The PDK used here is ASAP7 with modified .lib files: the timing, capacitance and power values were changed, while the .lef, .gds and wire RC files are unchanged. All results below are for the modified .lib, and differ from what the original PDK gives.

`src/rtl/mem_stage_ctrl.sv`:
```
// MEM stage controller: issues data-memory requests, stalls the pipeline until ack, and loads MEM/WB.
// Optional alignment check is enabled with `define MEM_ALIGN_CHECK_EN.
module mem_stage_ctrl (
    input  logic        clk,
    input  logic        startin,
    input  logic [1:0]  MEM_wb,
    input  logic        MEM_mem_read,
    input  logic        MEM_mem_write,
    input  logic        MEM_branch,
    input  logic        MEM_zero,
    input  logic [31:0] MEM_branch_target,
    input  logic [31:0] MEM_alu_result,
    input  logic [31:0] MEM_forward_b_mux_out,
    input  logic [4:0]  MEM_reg_dst_mux_out,
    output logic        dmem_req,
    output logic        dmem_we,
    output logic [31:0] dmem_addr,
    output logic [31:0] dmem_wdata,
    input  logic        dmem_ack,
    input  logic [31:0] dmem_rdata,
    output logic        mem_stall,
    output logic        PCSrc,
    output logic [31:0] pc_branch_target,
    output logic [1:0]  WB_wb,
    output logic [31:0] WB_read_data,
    output logic [31:0] WB_alu_result,
    output logic [4:0]  WB_reg_dst_mux_out,
    output logic        mem_misaligned
);

    // state | meaning
    // IDLE  | no access outstanding; MEM/WB follows EX/MEM each cycle
    // REQ   | request on the bus, holding it until dmem_ack
    typedef enum logic {
        IDLE = 1'b0,
        REQ  = 1'b1
    } state_t;

    state_t state, state_next;
    logic   access;
    logic   misaligned;
    logic   issue;
    logic   bubble;
    logic   read_only;

    assign access    = MEM_mem_read | MEM_mem_write;
    // A simultaneous read+write is treated as a write, so no read data returns.
    assign read_only = MEM_mem_read & ~MEM_mem_write;

`ifdef MEM_ALIGN_CHECK_EN
    assign misaligned = access & (MEM_alu_result[1:0] != 2'b00);
`else
    assign misaligned = 1'b0;
`endif

    always_ff @(posedge clk or posedge startin) begin
        if (startin) begin
            state <= IDLE;
        end else begin
            state <= state_next;
        end
    end

    always_comb begin
        state_next = state;
        case (state)
            IDLE:    if (access && !misaligned) state_next = REQ;
            REQ:     if (dmem_ack) state_next = IDLE;
            default: state_next = IDLE;
        endcase
    end

    always_comb begin
        issue            = (state == IDLE) && access && !misaligned;
        mem_stall        = issue || ((state == REQ) && !dmem_ack);
        bubble           = mem_stall || ((state == IDLE) && misaligned);
        PCSrc            = MEM_branch & MEM_zero & ~mem_stall;
        pc_branch_target = MEM_branch_target;
    end

    always_ff @(posedge clk or posedge startin) begin
        if (startin) begin
            dmem_req   <= 1'b0;
            dmem_we    <= 1'b0;
            dmem_addr  <= 32'h0;
            dmem_wdata <= 32'h0;
        end else if (issue) begin
            dmem_req   <= 1'b1;
            dmem_we    <= MEM_mem_write;
            dmem_addr  <= MEM_alu_result;
            dmem_wdata <= MEM_forward_b_mux_out;
        end else if ((state == REQ) && dmem_ack) begin
            dmem_req   <= 1'b0;
        end
    end

    always_ff @(posedge clk or posedge startin) begin
        if (startin) begin
            WB_wb              <= 2'b00;
            WB_read_data       <= 32'h0;
            WB_alu_result      <= 32'h0;
            WB_reg_dst_mux_out <= 5'h0;
        end else if (bubble) begin
            WB_wb              <= 2'b00;
            WB_read_data       <= 32'h0;
            WB_alu_result      <= 32'h0;
            WB_reg_dst_mux_out <= 5'h0;
        end else begin
            WB_wb              <= MEM_wb;
            WB_read_data       <= ((state == REQ) && read_only) ? dmem_rdata : 32'h0;
            WB_alu_result      <= MEM_alu_result;
            WB_reg_dst_mux_out <= MEM_reg_dst_mux_out;
        end
    end

`ifdef MEM_ALIGN_CHECK_EN
    always_ff @(posedge clk or posedge startin) begin
        if (startin) begin
            mem_misaligned <= 1'b0;
        end else begin
            mem_misaligned <= (state == IDLE) && misaligned;
        end
    end
`else
    assign mem_misaligned = 1'b0;
`endif

endmodule
```
`config.mk`:
```
export PLATFORM = asap7
export DESIGN_NAME = mem_stage_ctrl
export DESIGN_NICKNAME = d
export VERILOG_FILES = /design/src/rtl/mem_stage_ctrl.sv
export SDC_FILE = /design/constraint.sdc
export NUM_CORES = 1
export LEC_CHECK = 0
export ABC_AREA = 1
export ABC_CLOCK_PERIOD_IN_PS = 540
export BC_NLDM_LIB_FILES = /design/modified/asap7sc7p5t_AO_RVT_FF_nldm_211120.lib /design/modified/asap7sc7p5t_INVBUF_RVT_FF_nldm_220122.lib /design/modified/asap7sc7p5t_OA_RVT_FF_nldm_211120.lib /design/modified/asap7sc7p5t_SIMPLE_RVT_FF_nldm_211120.lib /design/modified/asap7sc7p5t_SEQ_RVT_FF_nldm_220123.lib
export BUFFER_PORTS_ARGS = -buffer_cell BUFx2_ASAP7_75t_R
export CORE_ASPECT_RATIO = 1.5
export CORE_UTILIZATION = 55
export CORNER = BC
export CTS_CLUSTER_DIAMETER = 40
export DETAILED_ROUTE_END_ITERATION = 10
export PLACE_DENSITY_LB_ADDON = 0.05
export RECOVER_POWER = 25
export SYNTH_ARGS = -nofsm -noshare
export SYNTH_HDL_FRONTEND = slang
export SYNTH_SLANG_ARGS = --single-unit
```
`constraint.sdc`:
```
# times in ps, capacitances in fF
create_clock -name clk -period 540 [get_ports clk]
set_input_delay 108 -clock clk [delete_from_list [all_inputs] [get_ports clk]]
set_output_delay 108 -clock clk [all_outputs]
set_load 2 [all_outputs]
```
`asap7_excerpts/config.mk`:
```
# Excerpt of asap7/config.mk
# The design's config.mk overrides what is set with ?=.
export DONT_USE_CELLS          = *x1p*_ASAP7* *xp*_ASAP7*
export DONT_USE_CELLS          += SDF* ICG*
export PLACE_DENSITY ?= 0.60
export MIN_ROUTING_LAYER       ?= M2
export MIN_CLK_ROUTING_LAYER   ?= M4
export MAX_ROUTING_LAYER       ?= M7
```
`asap7_excerpts/tech.lef`:
```
# Excerpt of asap7/lef/asap7_tech_1x_201209.lef
LAYER M2
  TYPE ROUTING ;
  DIRECTION HORIZONTAL ;
  WIDTH 0.018 ;
  PITCH 0.045 0.036 ;
END M2
LAYER M3
  TYPE ROUTING ;
  DIRECTION VERTICAL ;
  PITCH 0.036 ;
  WIDTH 0.018 ;
END M3
LAYER M4
  TYPE ROUTING ;
  DIRECTION HORIZONTAL ;
  PITCH 0.048 ;
  WIDTH 0.024 ;
END M4
LAYER M5
  TYPE ROUTING ;
  DIRECTION VERTICAL ;
  PITCH 0.048 ;
  WIDTH 0.024 ;
END M5
LAYER M6
  TYPE ROUTING ;
  DIRECTION HORIZONTAL ;
  PITCH 0.064 ;
  WIDTH 0.032 ;
END M6
LAYER M7
  TYPE ROUTING ;
  DIRECTION VERTICAL ;
  PITCH 0.064 ;
  WIDTH 0.032 ;
  TYPE ROUTING ;
  DIRECTION VERTICAL ;
END M7
# Excerpt of asap7/lef/asap7sc7p5t_28_R_1x_220121a.lef
SITE asap7sc7p5t
  CLASS CORE ;
  SIZE 0.054 BY 0.270 ;
END asap7sc7p5t
```
`asap7_excerpts/setRC.tcl`:
```
# Excerpt of asap7/setRC.tcl
# Resistance in kohm and capacitance in fF, per um of wire. Final timing uses extracted values instead.
set_layer_rc -layer M2 -resistance 4.62311E-02 -capacitance 1.84542E-01
set_layer_rc -layer M3 -resistance 3.63251E-02 -capacitance 1.53955E-01
set_layer_rc -layer M4 -resistance 2.03083E-02 -capacitance 1.89434E-01
set_layer_rc -layer M5 -resistance 1.93005E-02 -capacitance 1.71593E-01
set_layer_rc -layer M6 -resistance 1.18619E-02 -capacitance 1.76146E-01
set_layer_rc -layer M7 -resistance 1.25311E-02 -capacitance 1.47030E-01
set_wire_rc -signal -resistance 3.23151E-02 -capacitance 1.73323E-01
set_wire_rc -clock -resistance 5.13971E-02 -capacitance 1.44549E-01
```
`asap7_excerpts/modified/cells.lib`:
```
/* Modified .lib (not the original ASAP7 values) */
/* Excerpt of the modified library that the flow read. Cells: for some kinds of gate, the type with
   the most total area after synthesis (run 1). Some cells of the worst setup path after synthesis
   (run 1) are included. Delay tables are given for some arcs of that path, cut to the rows and
   columns near its slews and loads. Further tables are examples, with their first few index points
   only. Units and nominal conditions, the same in each file, are given once. Other cells,
   attributes and tables are omitted. */
/* /design/modified/asap7sc7p5t_AO_RVT_FF_nldm_211120.lib (modified) */
library (asap7sc7p5t_AO_RVT_FF_nldm_211120) {
  delay_model : table_lookup;
  capacitive_load_unit (1,ff);
  leakage_power_unit : "1pW";
  time_unit : "1ps";
  voltage_unit : "1V";
  input_threshold_pct_fall : 50;
  input_threshold_pct_rise : 50;
  nom_voltage : 0.77;
  output_threshold_pct_fall : 50;
  output_threshold_pct_rise : 50;
  slew_lower_threshold_pct_fall : 10;
  slew_lower_threshold_pct_rise : 10;
  slew_upper_threshold_pct_fall : 90;
  slew_upper_threshold_pct_rise : 90;
  lu_table_template (delay_template_7x7_x1) {
    variable_1 : input_net_transition;
    variable_2 : total_output_net_capacitance;
  }
  cell (AOI21x1_ASAP7_75t_R) {
    area : 0.11664;
    leakage_power () {
      value : 62.2103;
    }
    pin (Y) {
      direction : output;
      function : "(!A1 * !B) + (!A2 * !B)";
      max_capacitance : 23.04;
      timing () {
        related_pin : "A1";
        timing_sense : negative_unate;
        timing_type : combinational;
        cell_rise (delay_template_7x7_x1) {
          index_1 ("5, 10, 20");
          index_2 ("0.36, 0.72");
          values ( \
            "4.47611, 5.25328", \
            "5.18126, 6.04524", \
            "6.14603, 7.14086" \
          );
        }
      }
    }
    pin (A1) {
      direction : input;
      capacitance : 1.56214;
    }
    pin (A2) {
      direction : input;
      capacitance : 1.37311;
    }
    pin (B) {
      direction : input;
      capacitance : 1.56444;
    }
  }
}
/* /design/modified/asap7sc7p5t_INVBUF_RVT_FF_nldm_220122.lib (modified) */
library (asap7sc7p5t_INVBUF_RVT_FF_nldm_211120) {
  lu_table_template (delay_template_7x7_x1) {
    variable_1 : input_net_transition;
    variable_2 : total_output_net_capacitance;
  }
  power_lut_template (power_template_7x7_x1) {
    variable_1 : input_transition_time;
    variable_2 : total_output_net_capacitance;
  }
  cell (BUFx12f_ASAP7_75t_R) {
    area : 0.26244;
    pin (Y) {
      direction : output;
      function : "A";
      max_capacitance : 368.64;
      timing () {
        related_pin : "A";
        timing_sense : positive_unate;
        timing_type : combinational;
        cell_rise (delay_template_7x7_x1) {
          index_1 ("10, 20");
          index_2 ("23.04, 46.08, 92.16");
          values ( \
            "13.0338, 17.1909, 25.2019", \
            "14.8253, 18.9916, 27.0109" \
          );
        }
      }
    }
    pin (A) {
      direction : input;
      capacitance : 2.47166;
    }
  }
  cell (BUFx2_ASAP7_75t_R) {
    area : 0.0729;
    leakage_power () {
      value : 72.1922;
    }
    pin (Y) {
      direction : output;
      function : "A";
      max_capacitance : 92.16;
    }
    pin (A) {
      direction : input;
      capacitance : 0.54819;
    }
  }
  cell (BUFx4f_ASAP7_75t_R) {
    area : 0.11664;
    pin (Y) {
      direction : output;
      function : "A";
      max_capacitance : 184.32;
      timing () {
        related_pin : "A";
        timing_sense : positive_unate;
        timing_type : combinational;
        cell_rise (delay_template_7x7_x1) {
          index_1 ("5, 10");
          index_2 ("2.88, 5.76, 11.52");
          values ( \
            "8.76317, 10.4195, 13.3195", \
            "9.85182, 11.4814, 14.4027" \
          );
        }
      }
    }
    pin (A) {
      direction : input;
      capacitance : 1.03545;
    }
  }
  cell (INVx1_ASAP7_75t_R) {
    area : 0.04374;
    leakage_power () {
      value : 21.2005;
    }
    pin (Y) {
      direction : output;
      function : "!A";
      max_capacitance : 46.08;
      timing () {
        related_pin : "A";
        timing_sense : negative_unate;
        timing_type : combinational;
        cell_rise (delay_template_7x7_x1) {
          index_1 ("5, 10, 20");
          index_2 ("0.72, 1.44, 2.88");
          values ( \
            "5.09658, 7.03448, 10.8292", \
            "6.54694, 8.68469, 12.4623", \
            "8.59948, 11.4391, 15.9136" \
          );
        }
      }
      internal_power () {
        related_pin : "A";
        rise_power (power_template_7x7_x1) {
          index_1 ("5, 10");
          index_2 ("0.72, 1.44");
          values ( \
            "0.16392, 0.168822", \
            "0.157827, 0.160777" \
          );
        }
      }
    }
    pin (A) {
      direction : input;
      capacitance : 0.895668;
    }
  }
}
/* /design/modified/asap7sc7p5t_OA_RVT_FF_nldm_211120.lib (modified) */
library (asap7sc7p5t_OA_RVT_FF_nldm_211120) {
  lu_table_template (delay_template_7x7_x1) {
    variable_1 : input_net_transition;
    variable_2 : total_output_net_capacitance;
  }
  cell (OAI21x1_ASAP7_75t_R) {
    area : 0.11664;
    leakage_power () {
      value : 93.4061;
    }
    pin (Y) {
      direction : output;
      function : "(!A1 * !A2) + (!B)";
      max_capacitance : 46.08;
      timing () {
        related_pin : "A2";
        timing_sense : negative_unate;
        timing_type : combinational;
        cell_rise (delay_template_7x7_x1) {
          index_1 ("5, 10");
          index_2 ("0.72, 1.44");
          values ( \
            "6.78402, 8.45536", \
            "7.82928, 9.52433" \
          );
        }
      }
    }
    pin (A1) {
      direction : input;
      capacitance : 1.59858;
    }
    pin (A2) {
      direction : input;
      capacitance : 1.39181;
    }
    pin (B) {
      direction : input;
      capacitance : 1.77877;
    }
  }
}
/* /design/modified/asap7sc7p5t_SIMPLE_RVT_FF_nldm_211120.lib (modified) */
library (asap7sc7p5t_SIMPLE_RVT_FF_nldm_250407) {
  lu_table_template (delay_template_7x7) {
    variable_1 : input_net_transition;
    variable_2 : total_output_net_capacitance;
  }
  power_lut_template (power_template_7x7) {
    variable_1 : input_transition_time;
    variable_2 : total_output_net_capacitance;
  }
  cell (AND2x2_ASAP7_75t_R) {
    area : 0.08748;
    cell_leakage_power : 49.3503;
    leakage_power () {
      value : 49.3503;
    }
    pin (Y) {
      direction : output;
      function : "(A * B)";
      max_capacitance : 92.16;
      timing () {
        related_pin : "A";
        timing_sense : positive_unate;
        timing_type : combinational;
        cell_rise (delay_template_7x7) {
          index_1 ("5, 10, 20");
          index_2 ("1.44, 2.88, 5.76");
          values ( \
            "10.2619, 12.019, 15.0501", \
            "10.9468, 12.7023, 15.7294", \
            "12.1692, 13.934, 16.97" \
          );
        }
      }
    }
    pin (A) {
      direction : input;
      capacitance : 0.650356;
    }
    pin (B) {
      direction : input;
      capacitance : 0.663563;
    }
  }
  cell (NAND2x1_ASAP7_75t_R) {
    area : 0.08748;
    cell_leakage_power : 73.0228;
    leakage_power () {
      value : 73.0228;
    }
    pin (Y) {
      direction : output;
      function : "(!A) + (!B)";
      max_capacitance : 46.08;
      timing () {
        related_pin : "A";
        timing_sense : negative_unate;
        timing_type : combinational;
        cell_rise (delay_template_7x7) {
          index_1 ("5, 10");
          index_2 ("0.72, 1.44");
          values ( \
            "6.04885, 7.61062", \
            "7.3273, 8.8984" \
          );
        }
      }
    }
    pin (A) {
      direction : input;
      capacitance : 1.45662;
    }
    pin (B) {
      direction : input;
      capacitance : 1.45874;
    }
  }
  cell (NOR2x2_ASAP7_75t_R) {
    area : 0.1458;
    pin (Y) {
      direction : output;
      function : "(!A * !B)";
      max_capacitance : 92.16;
      timing () {
        related_pin : "A";
        timing_sense : negative_unate;
        timing_type : combinational;
        cell_fall (delay_template_7x7) {
          index_1 ("5, 10, 20");
          index_2 ("1.44, 2.88, 5.76, 11.52");
          values ( \
            "4.64487, 5.85051, 8.17038, 12.7173", \
            "5.65926, 6.87722, 9.21056, 13.7712", \
            "7.17945, 8.7234, 11.3149, 15.9095" \
          );
        }
      }
      timing () {
        related_pin : "B";
        timing_sense : negative_unate;
        timing_type : combinational;
        cell_fall (delay_template_7x7) {
          index_1 ("10, 20");
          index_2 ("1.44, 2.88");
          values ( \
            "4.82873, 6.15511", \
            "5.98644, 7.74051" \
          );
        }
      }
    }
    pin (A) {
      direction : input;
      capacitance : 2.67755;
    }
    pin (B) {
      direction : input;
      capacitance : 2.82776;
    }
  }
  cell (NOR3x1_ASAP7_75t_R) {
    area : 0.16038;
    cell_leakage_power : 53.8202;
    leakage_power () {
      value : 53.8202;
    }
    pin (Y) {
      direction : output;
      function : "(!A * !B * !C)";
      max_capacitance : 46.08;
      internal_power () {
        related_pin : "C";
        rise_power (power_template_7x7) {
          index_1 ("5, 10");
          index_2 ("0.72, 1.44, 2.88");
          values ( \
            "1.90753, 1.91362, 1.91649", \
            "1.89304, 1.90041, 1.90806" \
          );
        }
      }
    }
    pin (A) {
      direction : input;
      capacitance : 1.82274;
    }
    pin (B) {
      direction : input;
      capacitance : 1.77354;
    }
    pin (C) {
      direction : input;
      capacitance : 1.72364;
    }
  }
  cell (OR4x1_ASAP7_75t_R) {
    area : 0.10206;
    cell_leakage_power : 35.5109;
    leakage_power () {
      value : 35.5109;
    }
    pin (Y) {
      direction : output;
      function : "(A) + (B) + (C) + (D)";
      max_capacitance : 46.08;
      timing () {
        related_pin : "A";
        timing_sense : positive_unate;
        timing_type : combinational;
        cell_rise (delay_template_7x7) {
          index_1 ("5, 10, 20");
          index_2 ("0.72, 1.44");
          values ( \
            "5.33662, 6.43849", \
            "6.09913, 7.20233", \
            "7.15023, 8.27542" \
          );
        }
      }
    }
    pin (A) {
      direction : input;
      capacitance : 0.834301;
    }
    pin (B) {
      direction : input;
      capacitance : 0.779329;
    }
    pin (C) {
      direction : input;
      capacitance : 0.777664;
    }
    pin (D) {
      direction : input;
      capacitance : 0.800663;
    }
  }
  cell (TIEHIx1_ASAP7_75t_R) {
    area : 0.04374;
    cell_leakage_power : 0.812955;
    leakage_power () {
      value : 0.812955;
    }
    pin (H) {
      direction : output;
      function : "1";
    }
  }
}
/* /design/modified/asap7sc7p5t_SEQ_RVT_FF_nldm_220123.lib (modified) */
library (asap7sc7p5t_SEQ_RVT_FF_nldm_220123) {
  lu_table_template (delay_template_7x7) {
    variable_1 : input_net_transition;
    variable_2 : total_output_net_capacitance;
  }
  power_lut_template (passive_power_template_7x1) {
    variable_1 : input_transition_time;
  }
  cell (DFFASRHQNx1_ASAP7_75t_R) {
    area : 0.37908;
    leakage_power () {
      value : 131.563;
    }
    pin (QN) {
      direction : output;
      function : "IQN";
      max_capacitance : 46.08;
      timing () {
        related_pin : "CLK";
        timing_sense : non_unate;
        timing_type : rising_edge;
        cell_rise (delay_template_7x7) {
          index_1 ("5, 10, 20");
          index_2 ("0.72, 1.44, 2.88");
          values ( \
            "24.383, 26.714, 30.5616", \
            "25.3829, 27.7207, 31.57", \
            "27.1701, 29.5081, 33.3571" \
          );
        }
      }
    }
    pin (CLK) {
      direction : input;
      capacitance : 0.508184;
      internal_power () {
        when : "(!D * !RESETN * !SETN * !QN)";
        rise_power (passive_power_template_7x1) {
          index_1 ("5, 10");
          values ( \
            "0.438195, 0.431855" \
          );
        }
      }
    }
    pin (D) {
      direction : input;
      capacitance : 0.629663;
    }
    pin (RESETN) {
      direction : input;
      capacitance : 0.810938;
    }
    pin (SETN) {
      direction : input;
      capacitance : 1.1761;
    }
    ff (IQN,IQNN) {
      clear : "!SETN";
      clocked_on : "CLK";
      next_state : "!D";
      preset : "!RESETN";
    }
  }
}
```
The following results are with the modified .lib, not the original.
# Word level (Yosys, flattened, before mapping)
# Cells that the tools add are included.
[classes] mux=10 bitwise_logic=7 reduce_logical=7
[op_table] op="$mux 32" n=3
[op_table] op="$mux 5" n=1
[op_table] op="$logic_and 1x1->1" n=4
[op_table] op="$mux 1" n=4
[op_table] op="$and 1x1->1" n=3
[op_table] op="$not 1->1" n=3
[op_table] op="$mux 2" n=1
[op_table] op="$pmux 1 s2" n=1
[op_table] op="$reduce_bool 2->1" n=1
[op_table] op="$logic_not 1->1" n=1
[op_table] op="$logic_or 1x1->1" n=1
[op_table] op="$or 1x1->1" n=1
[totals] reg_bits=138 in_bits=142 output_inout_bits=172 word_cells=33

# Logic depth before layout (Yosys ltp)
# Gate-level depths: netlist (run 1).
[depth] word_depth=5 depth_mapped=6 ltp_nobuf=3

# Worst setup path before layout (run 1)
# OpenSTA, ideal clock, no wires.
[synth_path] kind="in2out" start="input port MEM_mem_write" end="output port PCSrc" t_arrival_ps=171.6 required_time_ps=432.0 setup_slack_ps=260.4 stages=6 n_path_buf=3 path_cell_list="BUFx4f > NOR2x2 > OAI21x1 > BUFx6f > BUFx12f > NOR2x2"
[synth_via] elab_chain_cells=5
[synth_lines] item="start, declared" line_no="8" source="input logic MEM_mem_write,"
[synth_lines] item="$or 1x1->1" line_no="46" source="assign access = MEM_mem_read | MEM_mem_write;"
[synth_lines] item="$logic_and 1x1->1" line_no="74" source="issue = (state == IDLE) && access && !misaligned;"
[synth_lines] item="$logic_or 1x1->1" line_no="75" source="mem_stall = issue || ((state == REQ) && !dmem_ack);"
[synth_lines] item="$not 1->1" line_no="77" source="PCSrc = MEM_branch & MEM_zero & ~mem_stall;"
[synth_lines] item="$and 1x1->1" line_no="77"
[synth_lines] item="end, declared" line_no="22" source="output logic PCSrc,"
# Every way passes these cells.

# Final worst setup path (run 1)
[layout_path] start="register state" end="output port mem_stall"
[layout_via] elab_chain_cells=3 elab_cells_between_ends=4 classes_between="bitwise: 1; reduce/logical: 3"
[layout_lines] item="start, declared" line_no="39" source="state_t state, state_next;"
[layout_lines] item="start signal, assigned" line_no="60" source="state <= state_next;"
[layout_lines] item="$not 1->1"
[layout_lines] item="$logic_and 1x1->1" line_no="74"
[layout_lines] item="$logic_or 1x1->1 *" line_no="75"
[layout_lines] item="end, declared" line_no="21" source="output logic mem_stall,"
# Mark *: on every way between the ends. The rest lies on a longest branch, timed or not.

# Cells and area after synthesis (run 1), for the excerpt's cell types
[synth_cells_by_type] cell_type="DFFASRHQNx1" n=138 area_um2=52.313
[synth_cells_by_type] cell_type="NOR3x1" n=64 area_um2=10.264
[synth_cells_by_type] cell_type="NOR2x2" n=70 area_um2=10.206
[synth_cells_by_type] cell_type="INVx1" n=210 area_um2=9.185
[synth_cells_by_type] cell_type="AOI21x1" n=65 area_um2=7.582
[synth_cells_by_type] cell_type="BUFx2" n=48 area_um2=3.499
[synth_cells_by_type] cell_type="OR4x1" n=32 area_um2=3.266
[synth_cells_by_type] cell_type="BUFx12f" n=7 area_um2=1.837
[synth_cells_by_type] cell_type="NAND2x1" n=3 area_um2=0.262
[synth_cells_by_type] cell_type="OAI21x1" n=2 area_um2=0.233
[synth_cells_by_type] cell_type="BUFx4f" n=1 area_um2=0.117
[synth_cells_by_type] cell_type="AND2x2" n=1 area_um2=0.087
[synth_cells_by_type] cell_type="TIEHIx1" n=1 area_um2=0.044
[synth_cells_by_type] cell_type="other types (6)" n=96 area_um2=9.448
[synth_cells_by_type] cell_type="total" n=738 area_um2=108.344

# Slew, load and delay along the worst setup path after synthesis (run 1)
# OpenSTA, ideal clock, no wires.
[synth_path_start] kind="in2out" input_arrival_ps=108.0
[synth_path_arcs] cell_type="BUFx4f" arc="A to Y" edges="rise to rise" input_transition_ps=0.0 fanout=8 load_fF=7.30 cell_delay_ps=10.1
[synth_path_arcs] cell_type="NOR2x2" arc="A to Y" edges="rise to fall" input_transition_ps=9.9 fanout=3 load_fF=3.31 cell_delay_ps=7.2
[synth_path_arcs] cell_type="OAI21x1" arc="A2 to Y" edges="fall to rise" input_transition_ps=8.8 fanout=1 load_fF=1.27 cell_delay_ps=8.9
[synth_path_arcs] cell_type="BUFx6f" arc="A to Y" edges="rise to rise" input_transition_ps=12.2 fanout=10 load_fF=21.51 cell_delay_ps=16.0
[synth_path_arcs] cell_type="BUFx12f" arc="A to Y" edges="rise to rise" input_transition_ps=17.9 fanout=10 load_fF=28.28 cell_delay_ps=15.4
[synth_path_arcs] cell_type="NOR2x2" arc="B to Y" edges="rise to fall" input_transition_ps=14.5 fanout=1 load_fF=2.00 cell_delay_ps=5.9
[synth_path_end] t_arrival_ps=171.6 required_time_ps=432.0 setup_slack_ps=260.4

The following results are with the modified .lib, not the original.
==> results of run 1 <==
[metrics by stage]
| step | hold slack [ps] | util, % | instance area [sq um] | power [mW] |
|---|---|---|---|---|
| 2_1_floorplan | 26.2 | - | 114 | 1.16 |
| 3_3_place_gp | 27.3 | 66.2 | 128 | 1.28 |
| 3_5_place_dp | 27.8 | 66.4 | 129 | 1.28 |
| 4_1_cts | 27.8 | 68.7 | 133 | 1.68 |
| 5_1_grt | 28.4 | 68.7 | 133 | 1.72 |
| 6_report | 27.7 | 68.7 | 133 | 1.67 |
[where the power goes]
| part | switching [mW] | internal [mW] | leakage [nW] |
|---|---|---|---|
| clock network | 0.159 | 0.242 | 3.18 |
| logic | 0.406 | 0.254 | 31.9 |
| registers | 0.0331 | 0.581 | 10.8 |
| total | 0.598 | 1.08 | 45.9 |
[layer usage]
layer	vias to the layer above	GRT usage, %	part of all wire [%]
M6	0	0.596	0.46
M7	-	0	0
M1	2654	-	-
M2	3751	21.3	33
M5	30	5.08	7.9
M4	171	5.12	12
M3	465	20.2	47
[state kept, by name (all words and copies together), names as in the netlist]
name	cells
dmem_req	1
dmem_addr	32
state	1
WB_reg_dst_mux_out	5
WB_read_data	32
dmem_wdata	32
dmem_we	1
WB_wb	2
WB_alu_result	32
[synthesized netlist by cell type]
master and count:
NOR3x1 64, AOI21x1 65, DFFASRHQNx1 138, OR2x2 2
NAND2x1 3, BUFx4f 1, AND2x2 1, INVx3 1
TIELOx1 1, INVx1 210, NOR2x2 70, TIEHIx1 1
OAI21x1 2, BUFx2 48, BUFx12f 7, NOR2x1 68
BUFx6f 19, BUFx3 5, OR4x1 32
[worst max-delay path: cells and delay by family, from the launching register on]
family / cells / cell delay (ps)
flip-flops: 1 / 25
AO/OA/AOI/OAI: 1 / 43
buffers and inverters: 4 / 165
[cell families (layout without fill, tap and decap cells)]
group | count (synthesis) | in the layout | share of synthesized area [%]
DFF | 138 | 138 | 48.3
and+or+nand+nor | 240 | 240 | 27.9
other | 2 | 139 | 0.0807
AOI/OAI and AO/OA | 67 | 67 | 7.21
buffers and inverters | 291 | 500 | 16.5
[final timing paths]
check | start | to | slack [ps] | cells past startpoint
worst max register to register | state | WB_read_data[22] | 237 | 6
worst min-delay path | dmem_we | dmem_we | 28 | 1
min in group asynchronous | startin | dmem_addr[10] | 168 | 2
worst min register to register | dmem_we | dmem_we | 28 | 1
worst max-delay path | state | mem_stall | 146 | 5
max in group asynchronous | startin | WB_read_data[30] | 213 | 3
[layout make-up]
class	count	area [sq um]
clock inverters	11	0.729
flip-flops and latches	138	52.3
multi-input cells	307	38.0
clock buffers	21	3.75
well taps	126	3.67
tie cells	139	6.08
inverters	211	9.26
fillers	1104	60.7
repair buffers	257	19.3
==> flow_summary_export.csv, run 1 <==
group,metric,value,unit
outcome,outcome,"finished, violations left",
outcome,violations,"capacitance limit, slew limit",
hold_path,holdCritPathClass,"reg -> reg",
die,die_area,258,sq um
logic_synthesis,yosys.area.top_type_share,48.3,%
final_layout,area_growth,22.8,%
timing,setup_tns,0,ps
cts,clk_latency,42,ps
cts,numCtsBuffers,17,
cts,cts_hold_buf,0,
timing,fmax,2.54,GHz
global_routing,grt_start_max_net_pins,78,
logic_synthesis,syn_inst,738,
logic_synthesis,yosysWarnings,1,
cts,postCtsSetupRepairBufs,0,
worst_setup_path,required,432,ps
die,fp.dieH,19.2,um
logic_synthesis,syn_area_per_cell,0.147,sq um
worst_setup_path,startpoint_type,"flop",
routing,drt_iter0_markers,111,
die,die_width,13.5,um
power_and_ir_drop,ir_drop,4.12,mV
cts,cts_tree,"built",
logic_synthesis,ys_top_cells_by_area,"DFFASRHQNx1 48%, NOR3x1 9.5%, NOR2x2 9.4%",
final_layout,layout_common_cells,"251 x BUFx2, 210 x INVx1, 138 x DFFASRHQNx1, 138 x TIEHIx1, 70 x NOR2x2",
final_layout,antenna_cells,0,
logic_synthesis,ys_types,19,
global_routing,grt_remaining_overflow,0,
global_routing,gr-usage-all-layers,10.5,%
global_routing,grt_pass1_wl,3350,um
worst_setup_path,worst-path-max-fanout,40,
timing,rsz0062_at_grt,"no",
routing,m2_length,717,um
logic_synthesis,synth_top_area_cell,"DFFASRHQNx1",
timing,setup_violations,0,
routing,drc_errors,0,
placed_design,hpwl,1530,um
placed_design,pre_cts_ws,173,ps
routing,m4_wirelength,254,um
timing,finalCritPeriodShare,72.9,%
timing,slew_headroom,-26.4,%
cts,max-clock-path-buffers,2,
timing,clock_skew,2.52,ps
routing,ant_nets,0,
placed_design,gp_congestion,0.562,
die,pin_count,314,
final_layout,final_nets,1213,
placed_design,port_buffers,248,
cts,ctsHtreeMaxLevel,4,
cts,clk_pin_slew,8,ps
worst_setup_path,cp_slowest_cell,"INVx3",
worst_setup_path,max_stage_delay,74,ps
logic_synthesis,ys_seq_elements,138,
worst_setup_path,end_kind,"primary output",
logic_synthesis,yosysSeqAreaShare,48.3,%
placed_design,placedCellCount,1178,
die,start_util,55.9,%
die,row_count,63,
routing,vias,7071,
final_layout,layout.cells.non_filler,1210,
worst_setup_path,worstPathCellList,"BUFx3, INVx3, OAI21x1, BUFx3, BUFx2",
cts,clock-root-buffer,"BUFx4",
final_layout,layout_commonest_cell,"BUFx2",
routing,wl_per_cell,1.80,um
die,coreArea,194,sq um
worst_setup_path,crit_path_frequent_cell,"BUFx3",
logic_synthesis,synth_area,108,sq um
worst_setup_path,critPathKind,"reg -> out",
routing,first_pass_iters,3,
timing,finalCriticalPeriod,394,ps
routing,vias_per_cell,5.84,
power_and_ir_drop,p_leak,45.9,nW
timing,hold_viol,0,
cts,cts_resized,0,
final_layout,drive_above_1_share,33.5,%
routing,wl,2170,um
timing,drv_slew,63,
cts,cts_sinks,138,
timing,tightestPinTransition,405,ps
timing,setup_slack,146,ps
worst_setup_path,cp.arrival,286,ps
global_routing,grt_pass1_vias,6707,
routing,m3_length,1020,um
power_and_ir_drop,power.density,12600,nW/um^2
job,drv_cap,1,
Power figures use the tool's default switching activity.
==> inputs of run 2 (changes only) <==
- ABC_CLOCK_PERIOD_IN_PS: 540 -> 340
- CORE_UTILIZATION: 55 -> 46
- clock period: 540 -> 340 ps (I/O delays scaled with it)
The following results are with the modified .lib, not the original.
==> flow_summary_export.csv, run 2 (synthesis results as in run 1) <==
group,metric,value,unit
global_routing,grt_remaining_overflow,0,
hold_path,holdCritPathClass,"reg -> reg",
hold_path,hold_path_end,"dmem_req",
routing,vias,7065,
worst_setup_path,startpoint_type,"flop",
worst_setup_path,worstPathCellList,"BUFx3, OR2x2, OAI21x1, BUFx6f, NOR2x2, BUFx2",
cts,clk_latency,42,ps
die,row_count,69,
timing,holdWs,27.4,ps
placed_design,gp_congestion,0.546,
worst_setup_path,reg2reg_setup_slack,120,ps
routing,wl_per_cell,1.87,um
final_layout,layout_common_cells,"259 x BUFx2, 210 x INVx1, 138 x DFFASRHQNx1, 138 x TIEHIx1, 70 x NOR2x2",
outcome,violations,"capacitance limit, slew limit",
die,start_util,46.6,%
routing,ant_nets,0,
final_layout,antenna_cells,0,
timing,finalCritPeriodShare,85.8,%
routing,m3_length,1120,um
worst_setup_path,max_stage_delay,35,ps
cts,cts_hold_buf,0,
die,pin_count,314,
die,coreArea,232,sq um
cts,max-clock-path-buffers,2,
cts,cts_sinks,138,
worst_setup_path,path_buf_inv,3,
power_and_ir_drop,power.density,20000,nW/um^2
placed_design,port_buffers,248,
worst_setup_path,end_kind,"primary output",
routing,m4_wirelength,257,um
routing,m2_length,753,um
timing,fmax,3.43,GHz
worst_setup_path,r2r-start,"state",
timing,rsz0062_at_grt,"no",
worst_setup_path,r2r-end,"WB_alu_result[13]",
worst_setup_path,critPathLaunch,"state",
outcome,outcome,"finished, violations left",
worst_setup_path,critical-path-top-delay-family,"buffers and inverters",
hold_path,hp-start,"dmem_req",
routing,vias_per_cell,5.76,
timing,slew_headroom,-14.8,%
cts,clock-root-buffer,"BUFx4",
global_routing,grt_pass1_wl,3510,um
final_layout,fillerInstances,1354,
final_layout,drive_above_1_share,33.7,%
hold_path,hold_depth,1,
final_layout,area_growth,23.5,%
final_layout,final_nets,1220,
timing,tightestPinTransition,368,ps
cts,numCtsBuffers,17,
worst_setup_path,cp_slowest_cell,"DFFASRHQNx1",
global_routing,grt_start_max_net_pins,71,
job,drv_cap,1,
global_routing,gr-usage-all-layers,9.39,%
cts,cts_resized,0,
timing,hold_viol,0,
timing,setup_violations,0,
routing,wl,2290,um
routing,drc_errors,0,
final_layout,layout_commonest_cell,"BUFx2",
timing,drv_slew,60,
power_and_ir_drop,ir_drop,5.05,mV
routing,drt_iter0_markers,103,
placed_design,hpwl,1640,um
die,fp.dieH,20.8,um
worst_setup_path,required,272,ps
cts,postCtsSetupRepairBufs,0,
timing,clock_skew,2.74,ps
worst_setup_path,reg2reg_depth,6,
timing,finalCriticalPeriod,292,ps
cts,ctsHtreeMaxLevel,4,
power_and_ir_drop,p_leak,46.2,nW
global_routing,grt_pass1_vias,6821,
die,die_area,302,sq um
cts,cts_tree,"built",
worst_setup_path,worst-path-max-fanout,29,
die,die_width,14.5,um
cts,clk_pin_slew,8,ps
timing,setup_tns,0,ps
worst_setup_path,critPathKind,"reg -> out",
worst_setup_path,cp.arrival,224,ps
routing,first_pass_iters,3,
power_and_ir_drop,totalPowerFinal,2.67,mW
final_layout,layout.core_utilization,57.6,%
-- run 2: area by class of cell --
type / instances / area, sq um / share of cell area (%)
Tie cell: 139 / 6.08 / 4.54
Inverter: 211 / 9.26 / 6.92
Timing Repair Buffer: 264 / 19.8 / 14.8
Sequential cell: 138 / 52.3 / 39.1
Tap cell: 138 / 4.02 / 3.01
Clock inverter: 2 / 0.117 / 0.0871
Clock buffer: 27 / 4.27 / 3.19
Multi-Input combinational cell: 307 / 38.0 / 28.4
-- run 2: layer usage --
layer	track usage, %	vias up	share of wire (%)
M1	-	2665	-
M2	18.4	3776	33
M3	18.7	412	49
M4	4.96	178	11
M5	3.98	34	6.4
M6	0.529	0	0.52
M7	0	-	0
-- run 2: stage by stage --
| step | std cells | cell area [sq um] | worst slack (ps) |
|---|---|---|---|
| finish | 1226 | 134 | 48.1 |
| global route | 1226 | 134 | 60.1 |
| CTS | 1226 | 134 | 73.2 |
| detailed placement | 1197 | 130 | 112 |
| global placement | 1197 | 130 | 111 |
| floorplan | 875 | 114 | 3.00 |
-- run 2: worst register-to-register path: cells and delay by family, from the launching register on --
family / cells / stage delay [ps]
AND/OR/NAND/NOR: 2 / 62
AO/OA/AOI/OAI: 1 / 9
buffers and inverters: 3 / 103
flip-flops: 1 / 35
-- run 2: power by group --
part / internal [mW] / switching (mW) / total (mW) / leakage (nW)
clock: 0.408 / 0.226 / 0.634 / 3.21
combinational: 0.420 / 0.645 / 1.06 / 32.1
sequential: 0.922 / 0.0537 / 0.975 / 10.8
total: 1.75 / 0.924 / 2.67 / 46.2
-- run 2: worst max-delay path by stage --
stage	cells past startpoint	slack, ps	end
floorplan	1	3	WB_alu_result[0]
detailed placement	6	112	PCSrc
finish	6	48	PCSrc
global route	5	60	mem_stall
global placement	6	111	PCSrc
CTS	5	73	mem_stall
==> inputs of run 3 (changes only) <==
- ABC_CLOCK_PERIOD_IN_PS: 340 -> 305
- CORE_UTILIZATION: 46 -> 51
- RECOVER_POWER: 25 -> not set
- clock period: 340 -> 305 ps (I/O delays scaled with it)
The following results are with the modified .lib, not the original.
==> flow_summary_export.csv, run 3 (synthesis results as in run 1) <==
group,metric,value,unit
outcome,outcome,"completed",
hold_path,holdCritPathClass,"reg -> reg",
worst_setup_path,critPathKind,"reg -> out",
die,coreArea,208,sq um
global_routing,gr-usage-all-layers,10.2,%
worst_setup_path,required,244,ps
timing,clock_skew,2.66,ps
worst_setup_path,end_kind,"primary output",
final_layout,layout_commonest_cell,"BUFx2",
hold_path,hold_depth,1,
timing,hold_viol,0,
power_and_ir_drop,p_int,1.92,mW
timing,tightestPinTransition,166,ps
power_and_ir_drop,seq_power_share,36.8,%
worst_setup_path,reg2reg_depth,4,
final_layout,layout.cells.non_filler,1219,
routing,ant_nets,0,
routing,wl_per_cell,1.85,um
global_routing,grt_pass1_wl,3510,um
cts,clk_latency,42,ps
power_and_ir_drop,totalPowerFinal,2.98,mW
cts,ctsHtreeMaxLevel,4,
hold_path,hold_path_end,"dmem_req",
timing,finalCritPeriodShare,75.3,%
cts,postCtsSetupRepairBufs,0,
worst_setup_path,cp.arrival,169,ps
routing,wl,2250,um
routing,m2_length,749,um
timing,fmax,4.35,GHz
placed_design,gp_congestion,0.557,
worst_setup_path,startpoint_type,"flop",
power_and_ir_drop,power.density,22300,nW/um^2
global_routing,grt_pass1_vias,6911,
timing,drv_slew,0,
routing,vias,7083,
final_layout,area_growth,23.5,%
die,fp.dieH,19.9,um
power_and_ir_drop,p_leak,46.3,nW
die,pin_count,314,
worst_setup_path,reg2reg_setup_slack,107,ps
cts,numCtsBuffers,17,
final_layout,antenna_cells,0,
global_routing,grt_remaining_overflow,0,
routing,first_pass_iters,3,
power_and_ir_drop,ir_drop,5.43,mV
worst_setup_path,r2r-end,"WB_alu_result[11]",
final_layout,drive_above_1_share,33.9,%
die,start_util,52.2,%
timing,setup_violations,0,
cts,cts_resized,0,
timing,holdWs,27.0,ps
cts,cts_sinks,138,
routing,drc_errors,0,
routing,m3_length,1070,um
timing,slew_headroom,48.2,%
power_and_ir_drop,swShare,35.6,%
final_layout,layout_common_cells,"248 x BUFx2, 209 x INVx1, 138 x DFFASRHQNx1, 138 x TIEHIx1, 70 x NOR2x2",
timing,rsz0062_at_grt,"no",
routing,topRoutingLayerUsed,"M6",
die,die_area,276,sq um
die,row_count,65,
routing,drt_iter0_markers,84,
hold_path,hp-start,"dmem_req",
power_and_ir_drop,power.switching,1.06,mW
routing,vias_per_cell,5.81,
power_and_ir_drop,combPwrFrac,39.1,%
placed_design,placedCellCount,1187,
final_layout,layout.core_utilization,64.5,%
placed_design,hpwl,1640,um
final_layout,final_nets,1218,
cts,cts_tree,"built",
worst_setup_path,worst-path-max-fanout,22,
die,die_width,13.9,um
cts,clock-root-buffer,"BUFx4",
job,drv_cap,0,
power_and_ir_drop,clock_power_share,24.1,%
cts,clk_pin_slew,9,ps
placed_design,port_buffers,248,
cts,max-clock-path-buffers,2,
cts,cts_hold_buf,0,
global_routing,grt_start_max_net_pins,67,
timing,finalCriticalPeriod,230,ps
worst_setup_path,r2r-start,"state",
timing,setup_tns,0,ps
routing,m4_wirelength,269,um
==> run 3: cell types whose count changed in the layout (fill, tap and decap cells not counted), sizes merged <==
cell  previous run  this run
BUF            291       283
INV            213       222
==> run 3: power groups by stage <==
stage / Clock (mW) / Sequential [mW] / Combinational, mW
after floorplan: 0 / 1.09 / 0.953
after global placement: 0 / 1.11 / 1.16
after detailed placement: 0 / 1.11 / 1.17
after CTS: 0.724 / 1.10 / 1.17
after global routing: 0.746 / 1.10 / 1.22
final: 0.717 / 1.10 / 1.17
==> run 3: layer usage <==
metal / vias up / global-route usage, %
M6: 0 / 0.532
M4: 185 / 5.02
M2: 3732 / 20.8
M1: 2664 / -
M3: 474 / 20.2
M5: 28 / 4.25
M7: - / 0
==> run 3: final cells by class <==
cell class / instances / area [sq um]
Clock buffer: 21 / 3.83
Clock inverter: 11 / 0.700
Fill cell: 1172 / 73.7
Inverter: 211 / 9.29
Multi-Input combinational cell: 307 / 38.0
Sequential cell: 138 / 52.3
Tap cell: 130 / 3.79
Tie cell: 139 / 6.08
Timing Repair Buffer: 262 / 19.8
==> run 3: how the worst max path moves through the flow <==
| stage | endpoint | depth (start not counted) | slack (ps) | startpoint |
|---|---|---|---|---|
| 5_1_grt | PCSrc | 4 | 67 | state |
| 4_1_cts | PCSrc | 4 | 74 | state |
| 3_5_place_dp | PCSrc | 5 | 96 | MEM_mem_read |
| 3_3_place_gp | PCSrc | 5 | 96 | MEM_mem_read |
| 2_1_floorplan | WB_alu_result[0] | 1 | 112 | startin |
| 6_report | PCSrc | 4 | 75 | state |
==> run 3: stage by stage <==
stage | cell area (sq um) | setup WS (ps)
floorplan | 114 | 112
global placement | 129 | 96.5
detailed placement | 129 | 96.1
CTS | 134 | 74.1
global route | 134 | 67.2
finish | 134 | 75.2
==> run 3: worst max-delay path: stages (launching register included) <==
cell and delay (ps):
DFFASRHQNx1 67, INVx3 14, OAI21x1 24, NOR2x2 6
BUFx2 11
